[src/rtl/regbank_board_ctrl.sv]
// ============================================================================
// Module   : regbank_board_ctrl
// Brief    : Single-clock board controller: tick generator, debounced buttons,
//            2R/1W register bank, sequential clear engine and LED display.
// Revision : 1.0 - initial release
// ============================================================================
`default_nettype none

module regbank_board_ctrl #(
    parameter int W         = 4,
    parameter int A         = 4,
    parameter int DIV_COUNT = 100_000_000,
    parameter int DB_CYCLES = 1_000_000,
    parameter int CNT_W     = 8,
    parameter int ZERO_REG  = 1
) (
    input  logic                   clk,
    input  logic                   rst,
    input  logic [3*A+W-1:0]       sw,
    input  logic                   btn_we,
    input  logic                   btn_clr,
    output logic [2*W+CNT_W-1:0]   led,
    output logic                   busy,
    output logic                   tick
);

    localparam int c_NREG = 2**A;
    localparam int c_CW   = (DIV_COUNT > 2) ? $clog2(DIV_COUNT) : 1;
    localparam int c_DBW  = (DB_CYCLES > 2) ? $clog2(DB_CYCLES) : 1;
    localparam logic [c_CW-1:0]  c_TICK_MAX = c_CW'(DIV_COUNT - 1);
    localparam logic [c_DBW-1:0] c_DB_MAX   = c_DBW'(DB_CYCLES - 1);

    localparam logic [0:0] c_IDLE  = 1'b0;
    localparam logic [0:0] c_CLEAR = 1'b1;

    logic [A-1:0]       w_addr_rs1;
    logic [A-1:0]       w_addr_rs2;
    logic [A-1:0]       w_addr_rd;
    logic [W-1:0]       w_data_in;
    logic [1:0]         w_btn_raw;
    logic [1:0]         w_pulse;
    logic               w_we_p;
    logic               w_clr_p;
    logic               w_tick;
    logic               w_wr_ok;
    logic               w_busy;
    logic               w_clr_we;
    logic [W-1:0]       w_rs1;
    logic [W-1:0]       w_rs2;
    logic [0:0]         r_state;
    logic [0:0]         w_state_nxt;
    logic [A-1:0]       r_idx;
    logic [c_CW-1:0]    r_tick_cnt;
    logic [CNT_W-1:0]   r_wr_cnt;
    logic [2*W+CNT_W-1:0] r_led;
    logic [W-1:0]       r_bank [0:c_NREG-1];

    assign {w_addr_rs1, w_addr_rs2, w_addr_rd, w_data_in} = sw;
    assign w_btn_raw = {btn_clr, btn_we};
    assign w_we_p    = w_pulse[0];
    assign w_clr_p   = w_pulse[1];

    always_ff @(posedge clk or negedge rst) begin
        if (!rst) begin
            r_tick_cnt <= '0;
        end else if (r_tick_cnt == c_TICK_MAX) begin
            r_tick_cnt <= '0;
        end else begin
            r_tick_cnt <= r_tick_cnt + c_CW'(1);
        end
    end

    assign w_tick = (r_tick_cnt == c_TICK_MAX);
    assign tick   = w_tick;

    // Level only moves after DB_CYCLES consecutive disagreeing samples.
    for (genvar gi = 0; gi < 2; gi++) begin : g_btn
        logic             r_sync1;
        logic             r_sync2;
        logic             r_lvl;
        logic             r_lvl_d;
        logic [c_DBW-1:0] r_db_cnt;

        always_ff @(posedge clk or negedge rst) begin
            if (!rst) begin
                r_sync1  <= 1'b0;
                r_sync2  <= 1'b0;
                r_lvl    <= 1'b0;
                r_lvl_d  <= 1'b0;
                r_db_cnt <= '0;
            end else begin
                r_sync1 <= w_btn_raw[gi];
                r_sync2 <= r_sync1;
                r_lvl_d <= r_lvl;
                if (r_sync2 != r_lvl) begin
                    if (r_db_cnt == c_DB_MAX) begin
                        r_lvl    <= r_sync2;
                        r_db_cnt <= '0;
                    end else begin
                        r_db_cnt <= r_db_cnt + c_DBW'(1);
                    end
                end else begin
                    r_db_cnt <= '0;
                end
            end
        end

        assign w_pulse[gi] = r_lvl & ~r_lvl_d;
    end

    always_ff @(posedge clk or negedge rst) begin
        if (!rst) begin
            r_state <= c_IDLE;
        end else begin
            r_state <= w_state_nxt;
        end
    end

    always_comb begin
        w_state_nxt = r_state;
        case (r_state)
            c_IDLE:  if (w_clr_p)   w_state_nxt = c_CLEAR;
            c_CLEAR: if (&r_idx)    w_state_nxt = c_IDLE;
            default:                w_state_nxt = c_IDLE;
        endcase
    end

    always_comb begin
        w_busy   = 1'b0;
        w_clr_we = 1'b0;
        if (r_state == c_CLEAR) begin
            w_busy   = 1'b1;
            w_clr_we = 1'b1;
        end
    end

    assign busy = w_busy;

    always_ff @(posedge clk or negedge rst) begin
        if (!rst) begin
            r_idx <= '0;
        end else if (w_clr_we) begin
            r_idx <= r_idx + A'(1);
        end else begin
            r_idx <= '0;
        end
    end

    // A clear request in the same cycle as a write pulse takes priority.
    assign w_wr_ok = w_we_p && (r_state == c_IDLE) && !w_clr_p &&
                     !((ZERO_REG != 0) && (w_addr_rd == '0));

    always_ff @(posedge clk or negedge rst) begin
        if (!rst) begin
            for (int i = 0; i < c_NREG; i++) begin
                r_bank[i] <= '0;
            end
        end else if (w_clr_we) begin
            r_bank[r_idx] <= '0;
        end else if (w_wr_ok) begin
            r_bank[w_addr_rd] <= w_data_in;
        end
    end

    always_ff @(posedge clk or negedge rst) begin
        if (!rst) begin
            r_wr_cnt <= '0;
        end else if (w_wr_ok) begin
            r_wr_cnt <= r_wr_cnt + CNT_W'(1);
        end
    end

    assign w_rs1 = ((ZERO_REG != 0) && (w_addr_rs1 == '0)) ? '0 : r_bank[w_addr_rs1];
    assign w_rs2 = ((ZERO_REG != 0) && (w_addr_rs2 == '0)) ? '0 : r_bank[w_addr_rs2];

    always_ff @(posedge clk or negedge rst) begin
        if (!rst) begin
            r_led <= '0;
        end else if (w_tick) begin
            r_led <= {w_rs1, w_rs2, r_wr_cnt};
        end
    end

    assign led = r_led;

endmodule

`default_nettype wire

[config.mk]
export PLATFORM = asap7
export DESIGN_NAME = regbank_board_ctrl
export DESIGN_NICKNAME = d
export VERILOG_FILES = /design/src/rtl/regbank_board_ctrl.sv
export SDC_FILE = /design/constraint.sdc
export NUM_CORES = 1
export LEC_CHECK = 0
export ABC_CLOCK_PERIOD_IN_PS = 875
export BUFFER_PORTS_ARGS = -buffer_cell BUFx4_ASAP7_75t_R
export CORE_ASPECT_RATIO = 1.2
export CORE_MARGIN = 2.5
export CORE_UTILIZATION = 40
export CORNER = TC
export CTS_CLUSTER_DIAMETER = 20
export DETAILED_ROUTE_END_ITERATION = 16
export GPL_TIMING_DRIVEN = 0
export PLACE_DENSITY_LB_ADDON = 0.25
export SETUP_SLACK_MARGIN = 40.0
export SYNTH_ARGS = -nofsm -noshare
export SYNTH_HDL_FRONTEND = slang
export SYNTH_SLANG_ARGS = --single-unit
[constraint.sdc]
# times in ps, capacitances in fF
create_clock -name clk -period 875 [get_ports clk]
set_input_delay 43.75 -clock clk [delete_from_list [all_inputs] [get_ports clk]]
set_output_delay 43.75 -clock clk [all_outputs]
set_load 2 [all_outputs]
## Yosys cells after proc, flatten, opt, wreduce, memory -nomap -nowiden

Cells that the tools add are included.

- Bits in registers: 168
- Bits of input ports: 20
- Output and inout port bits: 18

- Reduce and logical (&&, ||, !) cells: 14
- $add $sub $neg: 5
- $lt $le $gt $ge: 6
- Mux-type cells: 25
- Bitwise gates (word level): 11
- Equality and inequality tests: 5

Operators with widths:

| operator | number |
|---|---|
| 64-bit two-way mux | 2 |
| 20-bit two-way mux | 4 |
| 64-bit AND | 1 |
| 64-bit bitwise mux | 1 |
| 64-bit inverter | 1 |
| 20-bit by 1-bit adder with 20-bit output, second input constant | 2 |
| 20-bit == test, second input constant | 2 |
| 4-bit two-way mux | 9 |
| 4-bit binary-select mux with 4-bit select | 2 |
| 4-bit demux with 4-bit select | 2 |
| 27-bit by 1-bit adder with 27-bit output, second input constant | 1 |
| 27-bit == test, second input constant | 1 |
| 27-bit two-way mux | 1 |
| 5-bit greater-or-equal comparator, second input constant | 4 |
| 4-bit inverter with 5-bit output | 4 |
| 4-bit zero test | 3 |
| 5-bit by 1-bit less-than comparator with 1-bit output, second input constant | 2 |
| 8-bit by 1-bit adder with 8-bit output, second input constant | 1 |
| 1-bit logical AND | 5 |
| 4-bit by 1-bit adder with 4-bit output, second input constant | 1 |
| 2-bit AND reduction | 2 |
| 4-bit AND reduction | 1 |
| 1-bit two-way mux | 3 |
| 1-bit inverter | 3 |
| other kinds (5) | 8 |

## Depth between registers and ports, before layout

Gate-level depths: netlist of the first run.

- Word-level depth: 8
- Gate-level depth with buffers: 8

## Worst setup path after synthesis of the first run

OpenSTA, ideal clock, no wires.

- Path type: reg-to-reg
- From: register g_btn[0].r_db_cnt[0]
- To: register g_btn[0].r_db_cnt[18]
- Path buffers: 0
- Arrival: 342.6 ps
- Setup time: 18.6 ps
- Slack: 513.7 ps
- Stages on the path, launching flop included: 7
- Cells stage by stage: DFFASRHQNx1 -> OR5x1 -> OR3x1 -> OR5x1 -> OR3x1 -> XOR2x2 -> AND2x4

- Longest elaborated chain between the ends: 3
- Elaborated cells on any way between the ends: 4

RTL lines:

| what | line | text |
|---|---|---|
| start, declared | 82 | `logic [c_DBW-1:0] r_db_cnt;` |
| start signal, assigned | 100 | `r_db_cnt <= r_db_cnt + c_DBW'(1);` |
| 20-bit by 1-bit adder with 20-bit output or 20-bit == test (tied branches) | 100, 96 |  |
| 20-bit two-way mux (*) | 96 | `if (r_db_cnt == c_DB_MAX) begin` |
| 20-bit two-way mux (*) | 95 | `if (r_sync2 != r_lvl) begin` |

Every way passes the cells marked *; elsewhere a longest branch is shown, timed or not.
A chain may end at the register's enable or synchronous reset.

## Worst setup path after layout of the first run

- From: register r_tick_cnt[0]
- To: output tick

- Longest elaborated chain between the ends: 1

RTL lines:

| what | line | text |
|---|---|---|
| start, declared | 53 | `logic [c_CW-1:0] r_tick_cnt;` |
| start signal, assigned | 69 | `r_tick_cnt <= r_tick_cnt + c_CW'(1);` |
| 27-bit == test | 73 | `assign w_tick = (r_tick_cnt == c_TICK_MAX);` |
| end, declared | 24 | `output logic tick` |

Every way passes these cells.

==> reports/qor.csv, run 1 <==
metric,value,unit
fin area,155,µm²
Hold WC Path Type,in2async,
Pleak,121,nW
Mapped Area,133,µm²
DRT iter0 DRCs,153,
CTS resizes,0,
CP peak stage delay,77,ps
Root Driver,BUFx4,
status,finished clean,
Setup Buffers After CTS,0,
number of routed nets with antenna violations,0,
clock latency at the later pin of the worst-skew pair,88,ps
M3 Track Usage GR,13.4,%
Antenna diodes,0,
# setup viols final,0,
"Hold Violations, Final",0,
Setup Skew,6.39,ps
Synth Warn #,1,
row cnt,73,
Worst Max-Slew Pin Slew,183,ps
gp weighted congestion,0.561,
Crit Path Category,reg2out,
RSZ-0062 raised after global routing,false,
post-synthesis cell count,915,
Final nets,1168,
WL per Instance,2.10,µm
IO Port Bufs,32,
CTS sink cnt,168,
die width,21.7,µm
combinational cell fraction of total power,9.9,%
r2r worst-path depth,6,
Routed WL,2750,µm
Int Pwr,267,µW
H-tree lvl count,4,
relative slew slack,42.9,%
share of layout cells above drive strength 1,26.9,%
floorplan die height,25.0,µm
"Power, Total",380,µW
gr usage total,6.27,%
Net Sw Power,113,µW
M2 Routed Length,1040,µm
mean area per synthesized cell,0.145,µm²
post-route setup TNS,0,ps
switching portion of total power,29.8,%
total CTS buffers,17,
Max Clk Rate,2.31,GHz
Vias/cell,6.97,
dpl cell area,149,µm²
initial core utilization,40.7,%
WP buf/inv,1,
worst vdd ir,1330,µV
Synth top area share,47.9,%
WP data required,831,ps
"setup slack, reg-to-reg",490,ps
pin count of the biggest net entering global routing,69,
maximum root-to-sink buffer count,2,
Layout Area Growth over Synthesis,16.4,%
vias in the first global route,8277,
DR WL M4,160,µm
DR WL M3,1470,µm
hold buffer count at CTS,13,
FF-to-FF Start,g_btn[0].r_db_cnt[0],
Post-DP HPWL,2110,µm
vias after detailed routing,9104,
post-synth top area cell,DFFASRHQNx1,
PwrDens,2450,nW/µm²
DRC errors left,0,
sequential fraction of the synthesis area,47.9,%
"Max FO, Critical Path",5,
I/O pins,38,
synthesized flop and latch total,168,
Flop pwr share,39.1,%
drt first pass iters,4,
first-pass GRT wire length,4330,µm
CP top delay family,simple AND/OR/NAND/NOR gates,
M2 Usage GRT,13.7,%
Worst R2R End,g_btn[0].r_db_cnt[18],
Area contributors post-synth,"DFFASRHQNx1 (48%), NAND2x1 (6.7%), OAI21x1 (4.6%)",
Die ar.,541,µm²
max-cap viol count,0,
M4 usage,1.24,%
crit path cell chain,OR5x1 > OR3x1 > NOR2x1 > AND5x1 > BUFx4,
gr busiest metal,M2,
CP arrival,389,ps
total congestion overflow,0,
Slew Limit Fails,0,
Clock transition at path regs,17,ps
Final min period,433,ps
crit end category,output port,
"Slowest-stage cell, CP",DFFASRHQNx1,
total core area,327,µm²
period utilization,49.5,%
Cell variety after synth,31,
Clock Power Share,50.9,%
Setup crit start kind,register,
clock tree from TritonCTS,done,
-- worst min-delay path, cell delays in order --
cell and delay, ps:
BUFx2 13, BUFx2 16, BUFx5 20, BUFx24 27
-- registers in the layout (all words and copies together) (netlist names) --
name,cells
g_btn.r_db_cnt,40
g_btn.r_lvl,2
g_btn.r_lvl_d,2
g_btn.r_sync1,2
g_btn.r_sync2,2
led,16
r_bank,64
r_idx,4
r_state,1
r_tick_cnt,27
r_wr_cnt,8
-- layer usage --
| layer | share of wire (%) | vias to the layer above |
|---|---|---|
| M1 | - | 3450 |
| M2 | 38 | 5246 |
| M3 | 54 | 362 |
| M4 | 5.8 | 46 |
| M5 | 2.7 | 0 |
| M6 | 0 | 0 |
| M7 | 0 | - |
-- power groups by stage --
stage	combinational [mW]	clock (mW)	sequential, mW
after floorplan	0.0244	0	0.152
after global placement	0.0351	0	0.153
after detailed placement	0.0365	0	0.152
after CTS	0.0376	0.197	0.149
after global routing	0.0398	0.203	0.149
final	0.0377	0.193	0.149
-- cell usage after synthesis, drive strengths merged --
master,number
DFFASRHQN,168
NAND2,102
INV,84
AND3,67
AO21,64
AND2,58
OA21,54
OR3,53
OAI21,52
OA211,39
BUF,34
NOR2,26
XOR2,23
OR2,18
AND4,14
OR5,12
OR4,11
NOR3,8
XNOR2,5
AOI221,4
AND5,3
AO221,3
AOI21,3
AO22,2
AO32,2
AOI211,2
AOI22,2
AO211,1
TIEHI,1
-- cells by family (layout without fill, tap and decap cells) --
logic type / count (synthesis) / after routing / share of synthesized area (%)
other: 1 / 168 / 0.0329
buffers and inverters: 118 / 197 / 4.62
and+or+nand+nor: 372 / 372 / 25.6
DFF: 168 / 168 / 47.9
xor gates and xnor gates: 28 / 28 / 3.37
AOI/OAI and AO/OA: 228 / 228 / 18.6
-- cell type report --
type	instances	area [µm²]
Fill cell	1781	172
Sequential cell	168	63.7
Multi-Input combinational cell	628	63.2
Tie cell	168	7.35
Timing Repair Buffer	47	5.10
Clock buffer	24	4.37
Tap cell	146	4.26
Inverter	84	3.67
Buffer	34	2.48
Clock inverter	8	0.729
-- cells in the final DEF, fill, tap and decap left out, types with 3 or more instances in the layout --
cell type / netlist / routed
XNOR2x2: 5 / 5
INVx1: 84 / 84
BUFx10: 0 / 19
AND2x2: 57 / 57
OR4x1: 11 / 11
BUFx4: 0 / 32
AOI221x1: 4 / 4
BUFx2: 34 / 50
OA21x2: 54 / 54
NAND2x1: 102 / 102
AOI21x1: 3 / 3
AND4x1: 14 / 14
AO221x1: 3 / 3
OR3x1: 53 / 53
OA211x2: 39 / 39
DFFASRHQNx1: 168 / 168
TIEHIx1: 1 / 168
AND5x1: 3 / 3
OR5x1: 12 / 12
NOR2x1: 26 / 26
AO21x1: 64 / 64
OAI21x1: 52 / 52
NOR3x1: 8 / 8
OR2x2: 18 / 18
INVx4: 0 / 3
XOR2x2: 23 / 23
AND3x1: 66 / 66
-- worst max-delay path by stage --
stage,startpoint,to,slack (ps),cells past startpoint
after global placement,g_btn[0].r_db_cnt[0],g_btn[0].r_db_cnt[18],498,6
final,r_tick_cnt[0],tick,442,5
after global routing,r_tick_cnt[0],tick,424,5
after CTS,r_tick_cnt[0],tick,435,5
after floorplan,g_btn[0].r_db_cnt[0],g_btn[0].r_db_cnt[18],514,6
after detailed placement,g_btn[0].r_db_cnt[0],g_btn[0].r_db_cnt[18],495,6
-- per-stage QoR --
stage | cells | hold slack [ps] | setup WS, ps | util (%)
after floorplan | 1082 | 22.6 | 514 | -
after global placement | 1260 | 47.4 | 498 | 45.3
after detailed placement | 1262 | 47.4 | 495 | 45.5
after CTS | 1307 | 1.99 | 435 | 47.4
after global routing | 1307 | 0.751 | 424 | 47.4
final | 1307 | 2.85 | 442 | 47.4
No activity file was read; power rests on OpenSTA's default activity.
==> inputs of run 2 (changes only) <==
- ABC_AREA: unset -> 1
- ABC_CLOCK_PERIOD_IN_PS: 875 -> 370
- clock period: 875 -> 370 ps (I/O delays scaled with it)
==> run 2 against run 1 <==
Compared with the run above: total power grew to 2.7 times the previous value; combinational power rose to 3.0 times the previous value; sequential power rose by 120%; final cell count up 20%; via count grew 16%; worst hold slack got worse by 1.3 ps; utilization is 0.43 points higher; die area rose by 14%; global-route usage up 0.52 points; non-clock buffer count up 30; area after synthesis increased by 18%.
==> reports/qor.csv, run 2 <==
metric,value,unit
CP arrival,317,ps
gr usage total,6.79,%
Hold WC Path Type,in2async,
Clock transition at path regs,14,ps
Pleak,137,nW
Max Clk Rate,2.98,GHz
status,finished clean,
maximum root-to-sink buffer count,2,
vias in the first global route,9854,
DR WL M3,1790,µm
WP data required,352,ps
Setup Skew,8.94,ps
Final WS setup,34.3,ps
Post-DP HPWL,2580,µm
WL per Instance,2.16,µm
Die ar.,617,µm²
share of layout cells above drive strength 1,20.2,%
"FFs w/ async S/R, synth",100,%
post-route setup TNS,0,ps
initial core utilization,40.8,%
DRT iter0 DRCs,163,
vias after detailed routing,10500,
post-synth top area cell,DFFASRHQNx1,
RSZ-0062 raised after global routing,true,
"Max FO, Critical Path",6,
total congestion overflow,0,
Root Driver,BUFx8,
total core area,385,µm²
"setup slack, reg-to-reg",74,ps
number of routed nets with antenna violations,0,
Setup crit start kind,register,
dpl cell area,173,µm²
Final min period,336,ps
PwrDens,5640,nW/µm²
Worst R2R End,led[1],
Mapped Area,157,µm²
die width,23.1,µm
Worst Max-Slew Pin Slew,236,ps
Routed WL,3370,µm
floorplan die height,26.7,µm
pin count of the biggest net entering global routing,71,
period utilization,90.7,%
gp weighted congestion,0.553,
CTS sink cnt,168,
sequential fraction of the synthesis area,40.5,%
DR WL M4,180,µm
Synth top cells by count,"DFFASRHQNx1 (168), NAND2x1 (142), NOR2x1 (134)",
most frequent cells in the layout,"DFFASRHQNx1 (168), TIEHIx1 (168), NAND2x1 (142)",
H-tree lvl count,4,
max-cap viol count,0,
# setup viols final,0,
Layout Area Growth over Synthesis,17.1,%
drt first pass iters,4,
DRC errors left,0,
Vias/cell,6.74,
most flop-heavy register,r_bank,
placed cell count,1487,
fin area,184,µm²
first-pass GRT wire length,5310,µm
I/O pins,38,
Setup WS pre-CTS,60.2,ps
clock tree from TritonCTS,done,
mean area per synthesized cell,0.139,µm²
Hold WS,1.55,ps
"count leader, synth",DFFASRHQNx1,
fin cells,1562,
relative slew slack,26.3,%
M2 Routed Length,1310,µm
synthesized flop and latch total,168,
IO Port Bufs,28,
Crit Path Category,reg2out,
Synth Flop Type,DFFASRHQNx1,
row cnt,79,
Largest register FFs,64,
Antenna diodes,0,
Slew Limit Fails,0,
worst vdd ir,3990,µV
largest registers,"r_bank (64), g_btn.r_db_cnt (40), r_tick_cnt (27)",
FF-to-FF Start,r_tick_cnt[8],
total CTS buffers,17,
post-synthesis cell count,1132,
Synth Warn #,1,
Area contributors post-synth,"DFFASRHQNx1 (41%), NAND2x1 (7.9%), OAI21x1 (7.9%)",
clock latency at the later pin of the worst-skew pair,83,ps
r2r worst-path depth,9,
Cell variety after synth,36,
Critical Path Start,r_tick_cnt[8],
crit end category,output port,
Final nets,1411,
"Hold Violations, Final",0,
Synth top area share,40.5,%
run 2: cell type report:
class,instances,area (µm²)
Tie cell,168,7.35
Clock inverter,14,2.20
Fill cell,2052,201
Tap cell,158,4.61
Timing Repair Buffer,73,7.14
Buffer,38,3.24
Multi-Input combinational cell,787,84.0
Clock buffer,18,5.51
Inverter,138,6.18
Sequential cell,168,63.7
run 2: worst max-delay path by stage:
stage                   end  slack, ps  cells past startpoint
CTS                    tick         24                      9
floorplan           led[12]         96                      9
global route           tick         19                      9
global placement       tick         60                      9
detailed placement     tick         60                      9
finish                 tick         34                      8
run 2: what timing repair did:
action	CTS	global route
hold buffers	28	0
endpoints found under the setup margin	1	1
setup buffers	6	9
pin swaps	2	0
hold endpoints to repair	86	0
resized for setup	4	1
run 2: metrics by stage:
step	util (%)	power, mW
after detailed placement	44.9	0.447
final	47.8	1.04
after CTS	47.6	1.05
after global routing	47.8	1.07
after global placement	44.7	0.444
after floorplan	-	0.419
run 2: critical path, stage by stage (launching register included):
cell and delay [ps]:
DFFASRHQNx1 84, NAND2x1 32, NOR2x1 19, NAND2x1 18
NOR2x2 18, NAND2x2 18, BUFx6f 20, INVx3 7
BUFx6f 16
run 2: kinds of logic (layout without fill, tap and decap cells):
group,after synthesis,count (layout),share of synthesized area (%)
AOI/OAI and AO/OA,256,256,19.7
xor gates and xnor gates,23,23,2.35
buffers and inverters,176,281,5.97
DFF,168,168,40.5
other,1,168,0.0278
and+or+nand+nor,508,508,31.5
run 2: power breakdown:
group          switching (mW)  internal [mW]
clock                   0.254          0.338
combinational          0.0772         0.0342
sequential            0.00243          0.331
run 2: routing by layer:
layer	share of wire [%]	GRT usage, %	up-vias
M1	-	-	4062
M2	39	14.9	6042
M3	53	14.6	377
M4	5.3	1.42	48
M5	2.6	1.97	0
M6	0	0	0
M7	0	0	-
==> inputs of run 3 (changes only) <==
- CORE_ASPECT_RATIO: 1.2 -> 1.75
==> run 3 against run 2 <==
Compared with the run above: highest routed layer unchanged; worst setup slack gained 16 ps; largest cell class unchanged; register-to-register slack is essentially flat; clock-buffer cell count grew 5; combinational power is essentially flat; first-iteration DRC count grew 5.5%; die area grew 1.1%; global-route usage grew 0.10 points; sequential power is essentially flat; clock power shrank 0.7%; final cell count grew 3.0%; clock skew grew 1.6 ps; total power shrank 0.28%.
==> reports/qor.csv, run 3 (synthesis gave the netlist of run 2 again) <==
metric,value,unit
status,finished clean,
Antenna diodes,0,
Final WS setup,50.2,ps
Critical Path Start,r_tick_cnt[15],
gp weighted congestion,0.570,
total CTS buffers,17,
# setup viols final,0,
relative slew slack,59.5,%
most flop-heavy register,r_bank,
Slew Limit Fails,0,
largest registers,"r_bank (64), g_btn.r_db_cnt (40), r_tick_cnt (27)",
DRC errors left,0,
die width,20.0,µm
CTS sink cnt,168,
Setup crit start kind,register,
Setup Skew,10.5,ps
Top Metal Used,M5,
Clock transition at path regs,15,ps
CP top delay family,simple AND/OR/NAND/NOR gates,
"Hold Violations, Final",0,
post-route setup TNS,0,ps
total congestion overflow,0,
Worst R2R End,r_tick_cnt[20],
r2r worst-path depth,8,
total core area,386,µm²
number of routed nets with antenna violations,0,
crit path cell chain,NOR2x1 > NAND2x2 > NOR2x1 > NAND2x1 > NOR2x2 > NAND2x2 > BUFx6f > INVx2 > BUFx4f,
gr usage total,6.89,%
initial core utilization,40.7,%
"setup slack, reg-to-reg",73,ps
"Max FO, Critical Path",2,
I/O pins,38,
M2 Routed Length,1100,µm
Max Clk Rate,3.13,GHz
RSZ-0062 raised after global routing,false,
Pleak,141,nW
IO Port Bufs,28,
WP buf/inv,3,
DRT iter0 DRCs,172,
floorplan die height,31.2,µm
most frequent cells in the layout,"DFFASRHQNx1 (168), TIEHIx1 (168), NAND2x1 (142)",
Layout Area Growth over Synthesis,18.2,%
vias after detailed routing,10500,
DR WL M3,2180,µm
Final nets,1425,
CP peak stage delay,66,ps
clock latency at the later pin of the worst-skew pair,84,ps
period utilization,86.4,%
pin count of the biggest net entering global routing,65,
PwrDens,5570,nW/µm²
Root Driver,BUFx8,
Vias/cell,6.55,
DR WL M4,171,µm
row cnt,96,
max-cap viol count,0,
maximum root-to-sink buffer count,2,
Routed WL,3550,µm
Largest register FFs,64,
Setup WS pre-CTS,59.2,ps
Post-DP HPWL,2770,µm
drt first pass iters,4,
Crit Path Category,reg2out,
clock tree from TritonCTS,done,
crit end category,output port,
WP data required,352,ps
"Slowest-stage cell, CP",DFFASRHQNx1,
first-pass GRT wire length,5440,µm
H-tree lvl count,4,
FF-to-FF Start,r_tick_cnt[3],
Final min period,320,ps
vias in the first global route,9982,
WL per Instance,2.21,µm
share of layout cells above drive strength 1,21.1,%
Worst Max-Slew Pin Slew,130,ps
Hold WC Path Type,in2async,
Die ar.,624,µm²
worst vdd ir,4010,µV
CP arrival,301,ps
[run 3: repair_timing]
item | 4_1_cts | 5_1_grt
setup buffers | 29 | 4
pin swaps | 10 | 6
setup endpoints to repair | 1 | 1
hold endpoints to repair | 90 | 0
hold buffers | 24 | 0
[run 3: layer usage]
layer | track usage (%) | up-vias
M6 | 0 | 0
M7 | 0 | -
M5 | 1.82 | 0
M1 | - | 4089
M2 | 11.7 | 6059
M4 | 1.63 | 62
M3 | 17.6 | 323
[run 3: where the power goes]
group / switching, mW / total (mW) / internal (mW)
Sequential: 0.00248 / 0.334 / 0.331
Combinational: 0.0779 / 0.112 / 0.0340
Clock: 0.235 / 0.589 / 0.354
[run 3: per-stage QoR]
stage / power, mW / std cells / hold slack [ps] / util, % / instance area [µm²]
3_5_place_dp: 0.448 / 1521 / 31.2 / 45.0 / 174
6_report: 1.03 / 1609 / 2.61 / 48.1 / 186
3_3_place_gp: 0.445 / 1519 / 31.1 / 44.8 / 173
5_1_grt: 1.07 / 1609 / 5.70 / 48.1 / 186
4_1_cts: 1.04 / 1605 / 0.198 / 48.0 / 185
2_1_floorplan: 0.419 / 1299 / -2.66 / - / 164
[run 3: cell type report]
type                       instances  area (µm²)
sequential                       168        63.7
timing repair buffer              87        8.50
clock inverter                     8       0.977
fill                            2012         201
multi-input combinational        787        84.0
tap                              192        5.60
buffer                            38        3.30
tie                              168        7.35
clock buffer                      23        6.08
inverter                         138        6.20
[run 3: how the worst max path moves through the flow]
stage | end | slack [ps] | cells after the start
finish | tick | 50 | 9
global route | tick | 40 | 9
CTS | tick | 42 | 9
detailed placement | tick | 59 | 9
global placement | tick | 60 | 9
floorplan | led[12] | 96 | 9
[run 3: worst min-delay path: stages]
cell and delay (ps):
BUFx2 13, BUFx2 15, BUFx2 15, BUFx5 23, BUFx24 28
